`src/rtl/rfds_pkg.sv`:
```
// Shared definitions for the runtime delay-setting controller: default widths,
// the slew FSM encoding and the downstream delay-line latency used by benches.
package rfds_pkg;

  localparam int unsigned DELAY_W        = 15;
  localparam int unsigned RATE_W         = 16;
  localparam int unsigned DELAY_LINE_LAT = 1;

  typedef enum logic [1:0] {
    StIdle,
    StSlewUp,
    StSlewDown,
    StJump
  } slew_state_e;

endpackage

```
`src/rtl/valid_divider.sv`:
```
// Counts enabled samples and emits a one-cycle tick on every rate-th one.
// The tick is combinational so the owner can act on the same edge.
module valid_divider
  import rfds_pkg::*;
#(
  parameter int unsigned RateW = RATE_W
) (
  input  logic             clk_i,
  input  logic             rst_ni,
  input  logic             clear_i,
  input  logic             en_i,
  input  logic [RateW-1:0] rate_i,
  output logic             tick_o
);

  logic [RateW-1:0] cnt_q, cnt_d;
  logic             at_end;

  assign at_end = (cnt_q == rate_i - RateW'(1));
  assign tick_o = en_i & ~clear_i & at_end;

  always_comb begin
    cnt_d = cnt_q;
    if (clear_i) begin
      cnt_d = '0;
    end else if (en_i) begin
      cnt_d = at_end ? '0 : cnt_q + RateW'(1);
    end
  end

  always_ff @(posedge clk_i or negedge rst_ni) begin
    if (!rst_ni) begin
      cnt_q <= '0;
    end else begin
      cnt_q <= cnt_d;
    end
  end

endmodule

```
`src/rtl/delay_slew.sv`:
```
// Moves the delay-line setting toward a commanded target one sample at a time,
// paced by the sample strobe, so delay changes never jump unless asked to.
module delay_slew
  import rfds_pkg::*;
#(
  parameter int unsigned DelayW = DELAY_W,
  parameter int unsigned RateW  = RATE_W
) (
  input  logic              clk_i,
  input  logic              rst_ni,
  input  logic              data_valid_i,
  input  logic              freeze_i,
  input  logic              cfg_stb_i,
  input  logic [DelayW-1:0] cfg_target_i,
  input  logic [RateW-1:0]  cfg_rate_i,
  output logic              cfg_ack_o,
  output logic [DelayW-1:0] delay_o,
  output logic              busy_o,
  output logic              step_o
);

  slew_state_e       state_q, state_d;
  logic [DelayW-1:0] delay_q, delay_d;
  logic [DelayW-1:0] target_q, target_d;
  logic [RateW-1:0]  rate_q, rate_d;
  logic              ack_q, ack_d;
  logic              step_q, step_d;
  logic              adv, slewing, tick;

  assign adv     = data_valid_i & ~freeze_i;
  assign slewing = (state_q == StSlewUp) || (state_q == StSlewDown);

  valid_divider #(
    .RateW(RateW)
  ) u_divider (
    .clk_i  (clk_i),
    .rst_ni (rst_ni),
    .clear_i(cfg_stb_i),
    .en_i   (adv & slewing),
    .rate_i (rate_q),
    .tick_o (tick)
  );

  always_comb begin
    state_d  = state_q;
    delay_d  = delay_q;
    target_d = target_q;
    rate_d   = rate_q;
    ack_d    = 1'b0;
    step_d   = 1'b0;
    // A command pre-empts any pacing on the same edge.
    if (cfg_stb_i) begin
      target_d = cfg_target_i;
      rate_d   = cfg_rate_i;
      ack_d    = 1'b1;
      if (cfg_target_i == delay_q) begin
        state_d = StIdle;
      end else if (cfg_rate_i == '0) begin
        state_d = StJump;
      end else if (cfg_target_i > delay_q) begin
        state_d = StSlewUp;
      end else begin
        state_d = StSlewDown;
      end
    end else begin
      unique case (state_q)
        StSlewUp: begin
          if (tick) begin
            delay_d = delay_q + DelayW'(1);
            step_d  = 1'b1;
            if (delay_d == target_q) state_d = StIdle;
          end
        end
        StSlewDown: begin
          if (tick) begin
            delay_d = delay_q - DelayW'(1);
            step_d  = 1'b1;
            if (delay_d == target_q) state_d = StIdle;
          end
        end
        StJump: begin
          if (adv) begin
            delay_d = target_q;
            step_d  = 1'b1;
            state_d = StIdle;
          end
        end
        default: ;
      endcase
    end
  end

  always_ff @(posedge clk_i or negedge rst_ni) begin
    if (!rst_ni) begin
      state_q  <= StIdle;
      delay_q  <= '0;
      target_q <= '0;
      rate_q   <= '0;
      ack_q    <= 1'b0;
      step_q   <= 1'b0;
    end else begin
      state_q  <= state_d;
      delay_q  <= delay_d;
      target_q <= target_d;
      rate_q   <= rate_d;
      ack_q    <= ack_d;
      step_q   <= step_d;
    end
  end

  assign cfg_ack_o = ack_q;
  assign delay_o   = delay_q;
  assign step_o    = step_q;
  assign busy_o    = (state_q != StIdle);

endmodule

```
`config.mk`:
```
export PLATFORM = ihp-sg13g2
export DESIGN_NAME = delay_slew
export DESIGN_NICKNAME = d
export VERILOG_FILES = /design/src/rtl/rfds_pkg.sv /design/src/rtl/valid_divider.sv /design/src/rtl/delay_slew.sv
export SDC_FILE = /design/constraint.sdc
export NUM_CORES = 1
export LEC_CHECK = 0
export ABC_AREA = 0
export BUFFER_PORTS_ARGS = -buffer_cell sg13g2_buf_2
export CAP_MARGIN = 30
export CORE_AREA = 24 24 154 208
export CTS_BUF_LIST = sg13g2_buf_16
export DETAILED_ROUTE_END_ITERATION = 10
export DIE_AREA = 0 0 178 232
export GPL_ROUTABILITY_DRIVEN = 1
export PLACE_DENSITY = 0.68
export SLEW_MARGIN = 20
export SYNTH_ARGS = -nofsm -noshare
export SYNTH_HDL_FRONTEND = slang
export SYNTH_SLANG_ARGS = --single-unit
```
`constraint.sdc`:
```
create_clock -name clk_i -period 2.1 [get_ports clk_i]
set_input_delay 0 -clock clk_i [delete_from_list [all_inputs] [get_ports clk_i]]
set_output_delay 0 -clock clk_i [all_outputs]
set_load 0.01 [all_outputs]
```
# Word-level counts from Yosys, hierarchy flattened
# Cells that the tools add are included.
# totals
memories	0
mem_bits_ro	0
in_bits	36
elab_cells	64
mem_bits_rw	0
latch_bits	0
regBits	66
# classes
n_eq_ne	15
addsub	4
bitwise_logic	6
n_reduce_logical	9
div_mod_pow	0
shifts	0
muxes	22
n_mul	0
n_lt_le_gt_ge	1
# op_table
operator	count
2-to-1 mux 16 bit	3
equality test 15 bit	3
2-to-1 mux 15 bit	3
one-hot mux 15 bit (3 select lines)	1
2-to-1 mux 2 bit	9
adder 16 x 1 -> 16 bit (second input constant)	1
equality test 16 bit	1
logical NOT 16 bit	1
subtractor 16 x 1 -> 16 bit (second input constant)	1
adder 15 x 1 -> 15 bit (second input constant)	1
greater-than comparator 15 bit	1
subtractor 15 x 1 -> 15 bit (second input constant)	1
!= test 3 bit (second input constant)	3
!= test 2 bit (second input constant)	3
!= test 3 x 2 -> 1 bit (second input constant)	2
one-hot mux 2 bit (3 select lines)	1
AND reduction 6 bit	1
AND reduction 5 bit	1
AND 1 bit	4
equality test 2 bit (second input constant)	2
2-to-1 mux 1 bit	4
nonzero test 2 bit	2
nonzero test 4 bit	1
nonzero test 3 bit	1
5 further kinds	6

# Logic depth before layout (Yosys ltp)
# Gate-level depths: netlist of the first run.
# logic_depth
depth_word	8
ltp_mapped	12
mapped_depth_nobuf	8

# Cells and area by module
# From an unflattened synthesis of the first run, not the netlist that was laid out.
# unflattened
cells_unflattened	663
hier_area_um2	9622.9
# modules_own_cells
mod	seq_area_each_um2	area_per_inst_um2	instances	cells_each
delay_slew	2449.4	7255.2	1	515
valid_divider	783.8	2367.7	1	148

# Worst setup path after synthesis of the first run
# No wires, ideal clock.
# synth_timing
kind	register -> register
start	reg rate_q[2]
end	reg delay_q[4], in the netlist delay_o[4]
required_time_ps	1981
arrival_time_ps	1609
stages_incl_launch_ff	13
path_buffers	4
slack_ps	372
period_less_slack_ps	1728
cell_sequence	dfrbpq_1 buf_16 nor4_2 nand4_1 buf_4 nor4_2 mux2_1 nand4_1 o21ai_1 buf_4 buf_16 o21ai_1 a21o_1
# synth_between
elab_chain_len	5
elab_cells_between_ends	6
cone_classes	add/sub: 1; eq/ne: 3; bitwise: 1; reduce/logical: 1
# synth_lines
element	line	source
start, declared	delay_slew.sv:25	logic [RateW-1:0] rate_q, rate_d;
start signal, assigned	delay_slew.sv:105	rate_q <= rate_d;
subtractor 16 x 1 -> 16 bit (*)	valid_divider.sv:19	assign at_end = (cnt_q == rate_i - RateW'(1));
equality test 16 bit (*)	valid_divider.sv:19	
AND 1 bit (*)	valid_divider.sv:20	assign tick_o = en_i & ~clear_i & at_end;
!= test 2 bit (no line)	-	
AND reduction 5 bit (no line) (*)	-	
end signal, assigned	delay_slew.sv:103	delay_q <= delay_d;
end, declared	delay_slew.sv:23	logic [DelayW-1:0] delay_q, delay_d;
# Mark *: on every way between the ends. The rest lies on a longest branch, timed or not.
# A chain may end at the register's enable or synchronous reset.

# Worst setup path after layout of the first run
# layout_timing
start	reg rate_q[0]
end	reg delay_q[4], in the netlist delay_o[4]
# The elaborated chain is that of the path after synthesis.

==> results.txt, run 1 <==
Relative slew margins: 83.4%
Hold Path Sink: target_q[8]
row count: 48
antenna violations before repair: 0
final worst slack: 142 ps
Die Height: 232 um
top-area cell type share of the netlist area: 33.5%
worst flop-to-flop path startpoint: rate_q[0]
WP data arrival: 2060 ps
DR WL Metal3: 8400 um
Crit Path Class: register to register
synthesis-stage register bit count: 66
hold path depth: 2
Clock H-tree levels: 4
Core Region: 23500 um2
synth warn: 1
Metal4 WL: 1800 um
CTS buffer count: 17
clk slew on worst S/H paths: 20 ps
leakage: 831 nW
Final setup viols: 0
post-layout min period: 1960 ps
antenna diode count: 0
Initial Util: 41.0%
Iter 0 DRT Violations: 476
CTS tree: done
Overall Global Routing Usage: 7.58%
Crit path required time: 2200 ps
Synth Net Count: 723
DR WL/cell: 28.3 um
drt via density: 6.93
vias in the first global route: 5198
reg-to-reg setup timing slack: 140 ps
maxcap violations: 0
clock insertion delay at the later pin of the skew report: 210 ps
Final Cycle Share: 93.3%
Die Width: 178 um
HPWL after DPL: 17800 um
max-fanout violation count: 1
DRT antenna net count: 0
Peak VDD IR: 4.11 mV
worst r2r dst: delay_o[4]
R2R cell count: 12
post-synthesis cell type count: 33
CP startpoint kind: register
failing checks: max-fanout violations
die area: 41300 um2
share of layout cells above drive strength 1: 11.0%
most area-consuming cells after synthesis: dfrbpq_1 (34%), o21ai_1 (7.4%), mux2_1 (6.0%)
number of detailed-route iterations in the first pass: 4
P&R area growth vs syn: 17.3%
Netlist Area Pre-Place: 9650 um2
Final Hold Viols: 0
average size of a mapped cell: 14.0 um2
Synth Instances: 687
# clock sinks: 66
status: finished, violations left
CTS max path bufs: 2
area leader, netlist: dfrbpq_1
largest net degree at the start of global routing: 17
unrepaired setup endpoints after global routing: true
Boundary Pins: 54
pre-CTS setup slack: 61.3 ps
Total Power: 5.13 mW
Final Max Tran Viols: 0
grt ovf: 0
crit end category: register
Final nets: 825
Hold Crit Start: cfg_target_i[8]
Slew @ Worst Pin: 415 ps
Well-Tap Cells: 0
first-pass GRT wire length: 35400 um
port bufs: 53
vias: 5553
fmax: 511 MHz
Placer Congestion: 0.512
Routed WL: 22600 um
Hold/Removal Path Class: input pin to register
pwr dens: 453 nW/um2
Fin Clk Skew: 5.53 ps
Crit Path Max Fanout: 8
Root Buffer: buf_16
Seq/Total Area, Yosys: 33.5%
wire length on Metal2: 12400 um
DRC Markers: 0
logic make-up (layout without fill, tap and decap cells):
kind of cell / Yosys count / count (layout) / share of synthesized area [%]
flip-flops: 66 / 66 / 33.5
AND/OR/NAND/NOR: 287 / 287 / 27.6
multiplexers: 33 / 33 / 6.41
XOR/XNOR: 46 / 46 / 6.92
AO/OA/AOI/OAI: 156 / 156 / 16.6
buffers and inverters: 99 / 213 / 8.99
Yosys cell counts:
library cell	count
nor3_1	28
nor4_2	4
xnor2_1	22
buf_1	54
xor2_1	24
buf_8	4
or4_1	1
or2_1	9
buf_4	3
nor2b_1	21
inv_1	32
nand2_1	55
a21oi_1	23
and4_1	8
a22oi_1	19
nor2_1	45
nor2b_2	1
nor4_1	24
o21ai_1	79
nand3_1	18
a21o_1	21
buf_2	3
a221oi_1	14
or3_1	2
and2_1	18
mux4_1	1
buf_16	3
mux2_1	32
nand3b_1	7
nand2b_1	21
nand4_1	19
and3_1	6
dfrbpq_1	66
where the power goes:
| part | total [mW] | switching [mW] | internal [mW] |
|---|---|---|---|
| clock | 1.68 | 0.493 | 1.19 |
| sequential | 2.08 | 0.183 | 1.90 |
| combinational | 1.37 | 0.805 | 0.564 |
metal layers:
metal | vias up | part of all wire [%] | global-route usage [%]
Metal3 | 313 | 37 | 9.94
Metal2 | 2553 | 55 | 21.1
Metal5 | - | 0.084 | 0
Metal4 | 2 | 8.0 | 0.441
Metal1 | 2685 | - | -
cell type report:
type	instances	area (um2)
clock inverters	14	76.2
repair buffers	150	1480
flip-flops and latches	66	3240
fillers	1394	12200
clock buffers	17	771
inverters	32	174
multi-input cells	522	5580
how the worst max path moves through the flow:
stage | from | end | slack (ps) | cells past startpoint
after floorplan | rate_q[2] | delay_o[4] | 370 | 12
after detailed placement | rate_q[4] | delay_o[4] | 60 | 9
final | rate_q[0] | delay_o[4] | 140 | 12
after global routing | rate_q[0] | u_divider.cnt_q[4] | -20 | 10
after global placement | rate_q[4] | delay_o[14] | 110 | 9
after CTS | rate_q[5] | delay_o[4] | 40 | 10
state kept, by name (all words and copies together) (netlist names):
signal and count:
delay_o 15, state_q 2, target_q 15, rate_q 16
step_o 1, u_divider.cnt_q 16, cfg_ack_o 1
worst max-delay path: stages (launching register included):
cell and delay, ps:
dfrbpq_2 220, nor4_2 200, nand4_1 210, buf_1 120, buf_1 130, nor4_1 210
nor4_2 90, a21o_1 120, o21ai_1 90, buf_2 120, buf_2 140, o21ai_1 70
a21o_1 130
timing repair:
action                     CTS  global route
setup buffers                0             4
hold endpoints to repair    32             0
setup endpoints to repair    0            27
hold buffers                31             0
resized for setup            0             9
cell usage in the layout (no fill, tap or decap), drive strengths merged, types with 22 or more instances in the layout:
cell         count
buf            136
nor4            28
nor2b           22
nor3            28
nand2           55
dfrbpq          66
xor2            24
dlygate4sd3     31
xnor2           22
a21oi           23
o21ai           79
mux2            32
nor2            45
inv             46
metrics by stage:
stage          hold WS (ps)  instances  util [%]  instance area, um2  setup TNS (ps)
2_1_floorplan          32.2        687         -                9650               0
3_3_place_gp            185        735      42.1                9890               0
3_5_place_dp            182        735      42.1                9890               0
4_1_cts                5.89        797      47.8               11200               0
5_1_grt                16.3        801      48.1               11300           -27.4
6_report               22.1        801      48.1               11300               0
(Power assumes the default switching activity.)
==> run 2, diff against run 1 <==
==> constraint.sdc (replaced) <==
create_clock -name clk_i -period 2.1 [get_ports clk_i]
set_input_delay 0.105 -clock clk_i [delete_from_list [all_inputs] [get_ports clk_i]]
set_output_delay 0.105 -clock clk_i [all_outputs]
set_load 0.01 [all_outputs]
==> results.txt, run 2 (synthesized netlist as in run 1, its figures left out) <==
clock insertion delay at the later pin of the skew report: 220 ps (was 210 ps)
Well-Tap Cells: 0 (unchanged)
pwr dens: 471 nW/um2 (was 453 nW/um2)
CP startpoint kind: register (unchanged)
post-layout min period: 1950 ps (was 1960 ps)
CP delay by family, top: simple AND/OR/NAND/NOR gates (unchanged)
vias in the first global route: 5077 (was 5198)
Final Max Tran Viols: 0 (unchanged)
vias: 5482 (was 5553)
Final Cycle Share: 93.1% (was 93.3%)
Regs by FF count: rate_q (16), u_divider.cnt_q (16) (unchanged)
Final nets: 794 (was 825)
port bufs: 53 (unchanged)
row count: 48 (unchanged)
unrepaired setup endpoints after global routing: true (unchanged)
Relative slew margins: 83.4% (about the same)
Placer Congestion: 0.512 (unchanged)
Clock H-tree levels: 4 (unchanged)
Fin Clk Skew: 5.40 ps (was 5.53 ps)
CP peak stage delay: 220 ps (about the same)
final core occ: 46.0% (was 48.1%)
antenna violations before repair: 0 (unchanged)
HPWL after DPL: 17800 um (unchanged)
CTS max path bufs: 2 (unchanged)
crit end category: register (unchanged)
Slew @ Worst Pin: 416 ps (was 415 ps)
Net Sw Power: 1.48 mW (about the same)
Crit Path Max Fanout: 8 (unchanged)
leakage: 852 nW (was 831 nW)
Routed WL: 22400 um (was 22600 um)
WP data arrival: 2050 ps (was 2060 ps)
share of layout cells above drive strength 1: 11.4% (was 11.0%)
Initial Util: 41.0% (unchanged)
Final Hold Viols: 0 (unchanged)
grt ovf: 0 (unchanged)
buffers plus inverters on the worst setup path: 2 (was 4)
Crit path required time: 2200 ps (about the same)
Root Buffer: buf_16 (unchanged)
Boundary Pins: 54 (unchanged)
status: finished, violations left (unchanged)
hold buffers post-CTS: 0 (was 31)
pre-CTS setup slack: 61.3 ps (unchanged)
Final TNS setup: 0 ps (unchanged)
DR WL/cell: 29.1 um (was 28.3 um)
Flop pwr share: 40.9% (was 40.6%)
Final setup viols: 0 (unchanged)
Clock Power Share: 33.0% (was 32.7%)
Peak VDD IR: 4.12 mV (was 4.11 mV)
drt via density: 7.12 (was 6.93)
most frequent cells in the layout: o21ai_1 (79), dfrbpq_1 (63), buf_2 (60) (unchanged)
WHS: 70.3 ps (was 22.1 ps)
Die Width: 178 um (unchanged)
CTS tree: done (unchanged)
final worst slack: 146 ps (was 142 ps)
# clock sinks: 66 (unchanged)
fmax: 512 MHz (was 511 MHz)
Overall Global Routing Usage: 7.49% (was 7.58%)
CTS buffer count: 17 (unchanged)
Crit Path Class: register to register (unchanged)
maxcap violations: 0 (unchanged)
antenna diode count: 0 (unchanged)
Hold/Removal Path Class: input pin to register (unchanged)
largest net degree at the start of global routing: 17 (unchanged)
Slowest-stage cell, CP: dfrbpq_2 (unchanged)
Internal Power: 3.62 mW (was 3.65 mW)
max-fanout violation count: 1 (unchanged)
Iter 0 DRT Violations: 451 (was 476)
clk slew on worst S/H paths: 20 ps (about the same)
Gate power share: 26.2% (was 26.7%)
failing checks: max-fanout violations (unchanged)
die area: 41300 um2 (unchanged)
DRC Markers: 0 (unchanged)
P&R area growth vs syn: 12.0% (was 17.3%)
commonest non-fill, non-tap cell in the layout: o21ai_1 (unchanged)
Die Height: 232 um (unchanged)
Core Region: 23500 um2 (unchanged)
number of detailed-route iterations in the first pass: 5 (was 4)
Sw Ratio: 29.0% (was 28.9%)
DRT antenna net count: 0 (unchanged)
crit-path cells: nor4_2, nand4_1, nor4_2, mux2_1, nand4_1, buf_2, o21ai_1, buf_1, o21ai_1, a21o_1 (was nor4_2, nand4_1, buf_1, buf_1, nor4_1, nor4_2, a21o_1, o21ai_1, buf_2, buf_2, o21ai_1, a21o_1)
first-pass GRT wire length: 34900 um (was 35400 um)
-- run 2: cell types whose count changed in the layout (fill, tap and decap cells not counted), sizes merged --
cell	delta
dlygate4sd3	-31
-- run 2: metrics by stage --
stage | area (um2) | cells | power [mW]
final | 10800 | 770 | 5.10
after detailed placement | 9890 | 735 | 3.40
after global placement | 9890 | 735 | 3.37
after floorplan | 9650 | 687 | 2.99
after global routing | 10800 | 770 | 5.34
after CTS | 10700 | 766 | 5.10
-- run 2: worst min-delay path: stages --
cell and delay, ps:
buf_2 70, nand2_1 40, o21ai_1 40
-- run 2: power groups by stage --
stage | clock [mW] | combinational (mW) | sequential, mW
floorplan | 0 | 1.01 | 1.99
global placement | 0 | 1.29 | 2.08
detailed placement | 0 | 1.32 | 2.09
CTS | 1.70 | 1.33 | 2.08
global route | 1.76 | 1.48 | 2.10
finish | 1.68 | 1.33 | 2.08
-- run 2: worst paths after layout --
path,slack (ps),start,cells after the start,endpoint
worst max-delay path,150,rate_q[0],10,u_divider.cnt_q[4]
worst min-delay path,70,cfg_target_i[6],3,target_q[6]
worst max register to register,150,rate_q[0],10,u_divider.cnt_q[4]
worst min register to register,330,u_divider.cnt_q[3],2,u_divider.cnt_q[3]
max in group asynchronous,1370,rst_ni,3,target_q[8]
min in group asynchronous,110,rst_ni,1,target_q[5]
-- run 2: timing repair --
| action | CTS | global route |
|---|---|---|
| setup buffers | 0 | 4 |
| resized for setup | 0 | 9 |
| endpoints found under the setup margin | 0 | 27 |
-- run 2: metal layers --
layer / wire [um] / global-route usage [%] / part of all wire, %
Metal2: 12100 / 21.0 / 54
Metal3: 8350 / 9.80 / 37
Metal4: 1890 / 0.409 / 8.4
Metal5: 36 / 0 / 0.16
-- run 2: layout make-up --
type	instances	area [um2]
flip-flops and latches	66	3240
clock buffers	17	771
inverters	32	174
fillers	1423	12700
repair buffers	119	973
multi-input cells	522	5580
clock inverters	14	76.2
==> run 3, diff against run 2 <==
CORE_AREA = 24 24 240 136   (was 24 24 154 208)
DIE_AREA = 0 0 264 160   (was 0 0 178 232)
==> results.txt, run 3 (synthesized netlist as in run 1, its figures left out) <==
port bufs: 53 (unchanged)
WHS: 44.8 ps (was 70.3 ps)
Clock H-tree levels: 4 (unchanged)
Routed WL: 21000 um (was 22400 um)
DRT antenna net count: 0 (unchanged)
Crit path required time: 2200 ps (about the same)
hold buffers post-CTS: 0 (unchanged)
pwr dens: 471 nW/um2 (about the same)
design area: 10800 um2 (unchanged)
fill cell count: 1384 (was 1423)
fmax: 521 MHz (was 512 MHz)
Core Region: 22900 um2 (was 23500 um2)
crit end category: register (unchanged)
CTS tree: done (unchanged)
Placer Congestion: 0.470 (was 0.512)
crit-path cells: nor4_2, nand4_1, buf_1, nor4_2, mux2_1, nand4_1, buf_4, o21ai_1, buf_2, buf_2, o21ai_1, a21o_1 (was nor4_2, nand4_1, nor4_2, mux2_1, nand4_1, buf_2, o21ai_1, buf_1, o21ai_1, a21o_1)
unrepaired setup endpoints after global routing: false (was true)
Internal Power: 3.62 mW (about the same)
WP data arrival: 2020 ps (was 2050 ps)
max-fanout violation count: 1 (unchanged)
Regs by FF count: rate_q (16), u_divider.cnt_q (16) (unchanged)
antenna violations before repair: 0 (unchanged)
Final TNS setup: 0 ps (unchanged)
DP Area: 9920 um2 (was 9890 um2)
row count: 28 (was 48)
final core occ: 47.3% (was 46.0%)
Final Hold Viols: 0 (unchanged)
Overall Global Routing Usage: 6.68% (was 7.49%)
wire length on Metal2: 11800 um (was 12100 um)
share of layout cells above drive strength 1: 10.7% (was 11.4%)
number of detailed-route iterations in the first pass: 4 (was 5)
Crit Path Class: register to register (unchanged)
Slowest-stage cell, CP: dfrbpq_1 (was dfrbpq_2)
Die Width: 264 um (was 178 um)
die area: 42200 um2 (was 41300 um2)
Peak VDD IR: 9.40 mV (was 4.12 mV)
post-layout min period: 1920 ps (was 1950 ps)
P&R area growth vs syn: 12.0% (unchanged)
first-pass GRT wire length: 33200 um (was 34900 um)
CTS max path bufs: 2 (unchanged)
grt ovf: 0 (unchanged)
CP startpoint kind: register (unchanged)
vias in the first global route: 5087 (was 5077)
Boundary Pins: 54 (unchanged)
Total Power: 5.09 mW (was 5.10 mW)
Net Sw Power: 1.47 mW (was 1.48 mW)
Die Height: 160 um (was 232 um)
Final Cycle Share: 91.4% (was 93.1%)
CTS buffer count: 17 (unchanged)
Metal4 WL: 679 um (was 1890 um)
Gate power share: 26.5% (was 26.2%)
Fin Clk Skew: 12.3 ps (was 5.40 ps)
Final nets: 797 (was 794)
antenna diode count: 0 (unchanged)
clk slew on worst S/H paths: 20 ps (about the same)
Slew @ Worst Pin: 397 ps (was 416 ps)
commonest non-fill, non-tap cell in the layout: o21ai_1 (unchanged)
HPWL after DPL: 16400 um (was 17800 um)
CP peak stage delay: 240 ps (was 220 ps)
leakage: 809 nW (was 852 nW)
Flop pwr share: 40.3% (was 40.9%)
Initial Util: 42.2% (was 41.0%)
most frequent cells in the layout: o21ai_1 (79), dfrbpq_1 (66), buf_1 (61) (was o21ai_1 (79), dfrbpq_1 (63), buf_2 (60))
# clock sinks: 66 (unchanged)
Well-Tap Cells: 0 (unchanged)
Relative slew margins: 84.2% (was 83.4%)
Final setup viols: 0 (unchanged)
Sw Ratio: 28.9% (was 29.0%)
Final Max Tran Viols: 0 (unchanged)
vias: 5119 (was 5482)
DR WL/cell: 27.2 um (was 29.1 um)
failing checks: max-fanout violations (unchanged)
drt via density: 6.62 (was 7.12)
Iter 0 DRT Violations: 343 (was 451)
Crit Path Max Fanout: 8 (unchanged)
Root Buffer: buf_16 (unchanged)
Hold/Removal Path Class: input pin to register (unchanged)
largest net degree at the start of global routing: 17 (unchanged)
maxcap violations: 0 (unchanged)
DRC Markers: 0 (unchanged)
status: finished, violations left (unchanged)
Clock Power Share: 33.1% (was 33.0%)
DR WL Metal3: 8590 um (was 8350 um)
clock insertion delay at the later pin of the skew report: 220 ps (about the same)
## run 3: what timing repair did
item	4_1_cts	5_1_grt
setup buffers	0	4
endpoints found under the setup margin	0	21
gates resized for setup	0	4
endpoints found under the hold margin	0	0
## run 3: power groups by stage
stage	Combinational, mW	Clock (mW)	Sequential [mW]
final	1.35	1.69	2.05
after global routing	1.50	1.77	2.08
after CTS	1.34	1.70	2.05
after detailed placement	1.33	0	2.06
after global placement	1.31	0	2.06
after floorplan	1.01	0	1.99
## run 3: cell type report
cell class              instances  area, um2  share of cell area, %
clock buffers                  17        771                   7.13
clock inverters                14       76.2                  0.705
inverters                      32        174                   1.61
multi-input cells             522       5550                   51.3
flip-flops and latches         66       3230                   29.9
repair buffers                122       1010                   9.32
## run 3: final timing paths
kind / from / end / slack, ps / cells past startpoint
max in group asynchronous: rst_ni / u_divider.cnt_q[13] / 1300 / 4
worst max-delay path: rate_q[2] / delay_o[4] / 180 / 12
worst min-delay path: cfg_stb_i / cfg_ack_o / 40 / 1
worst max register to register: rate_q[2] / delay_o[4] / 180 / 12
worst min register to register: rate_q[11] / rate_q[11] / 320 / 1
min in group asynchronous: rst_ni / target_q[7] / 130 / 1
## run 3: routing by layer
metal   vias to the layer above  global-route usage [%]  share of wire [%]
Metal1                     2619                       -                  -
Metal2                     2352                    17.6                 56
Metal3                      146                    9.78                 41
Metal4                        2                   0.174                3.2
Metal5                        -                       0              0.071
## run 3: worst max-delay path, delay by kind of cell (launching register included)
family | cells | cell delay (ps)
simple gates | 4 | 600
buf+inv | 4 | 520
compound gates | 3 | 310
flops | 1 | 240
mux | 1 | 140
## run 3: metrics by stage
| stage | worst slack, ps | instances |
|---|---|---|
| 2_1_floorplan | 372 | 687 |
| 3_3_place_gp | 167 | 738 |
| 5_1_grt | 30.4 | 773 |
| 4_1_cts | 48.4 | 769 |
| 3_5_place_dp | 42.7 | 738 |
| 6_report | 181 | 773 |
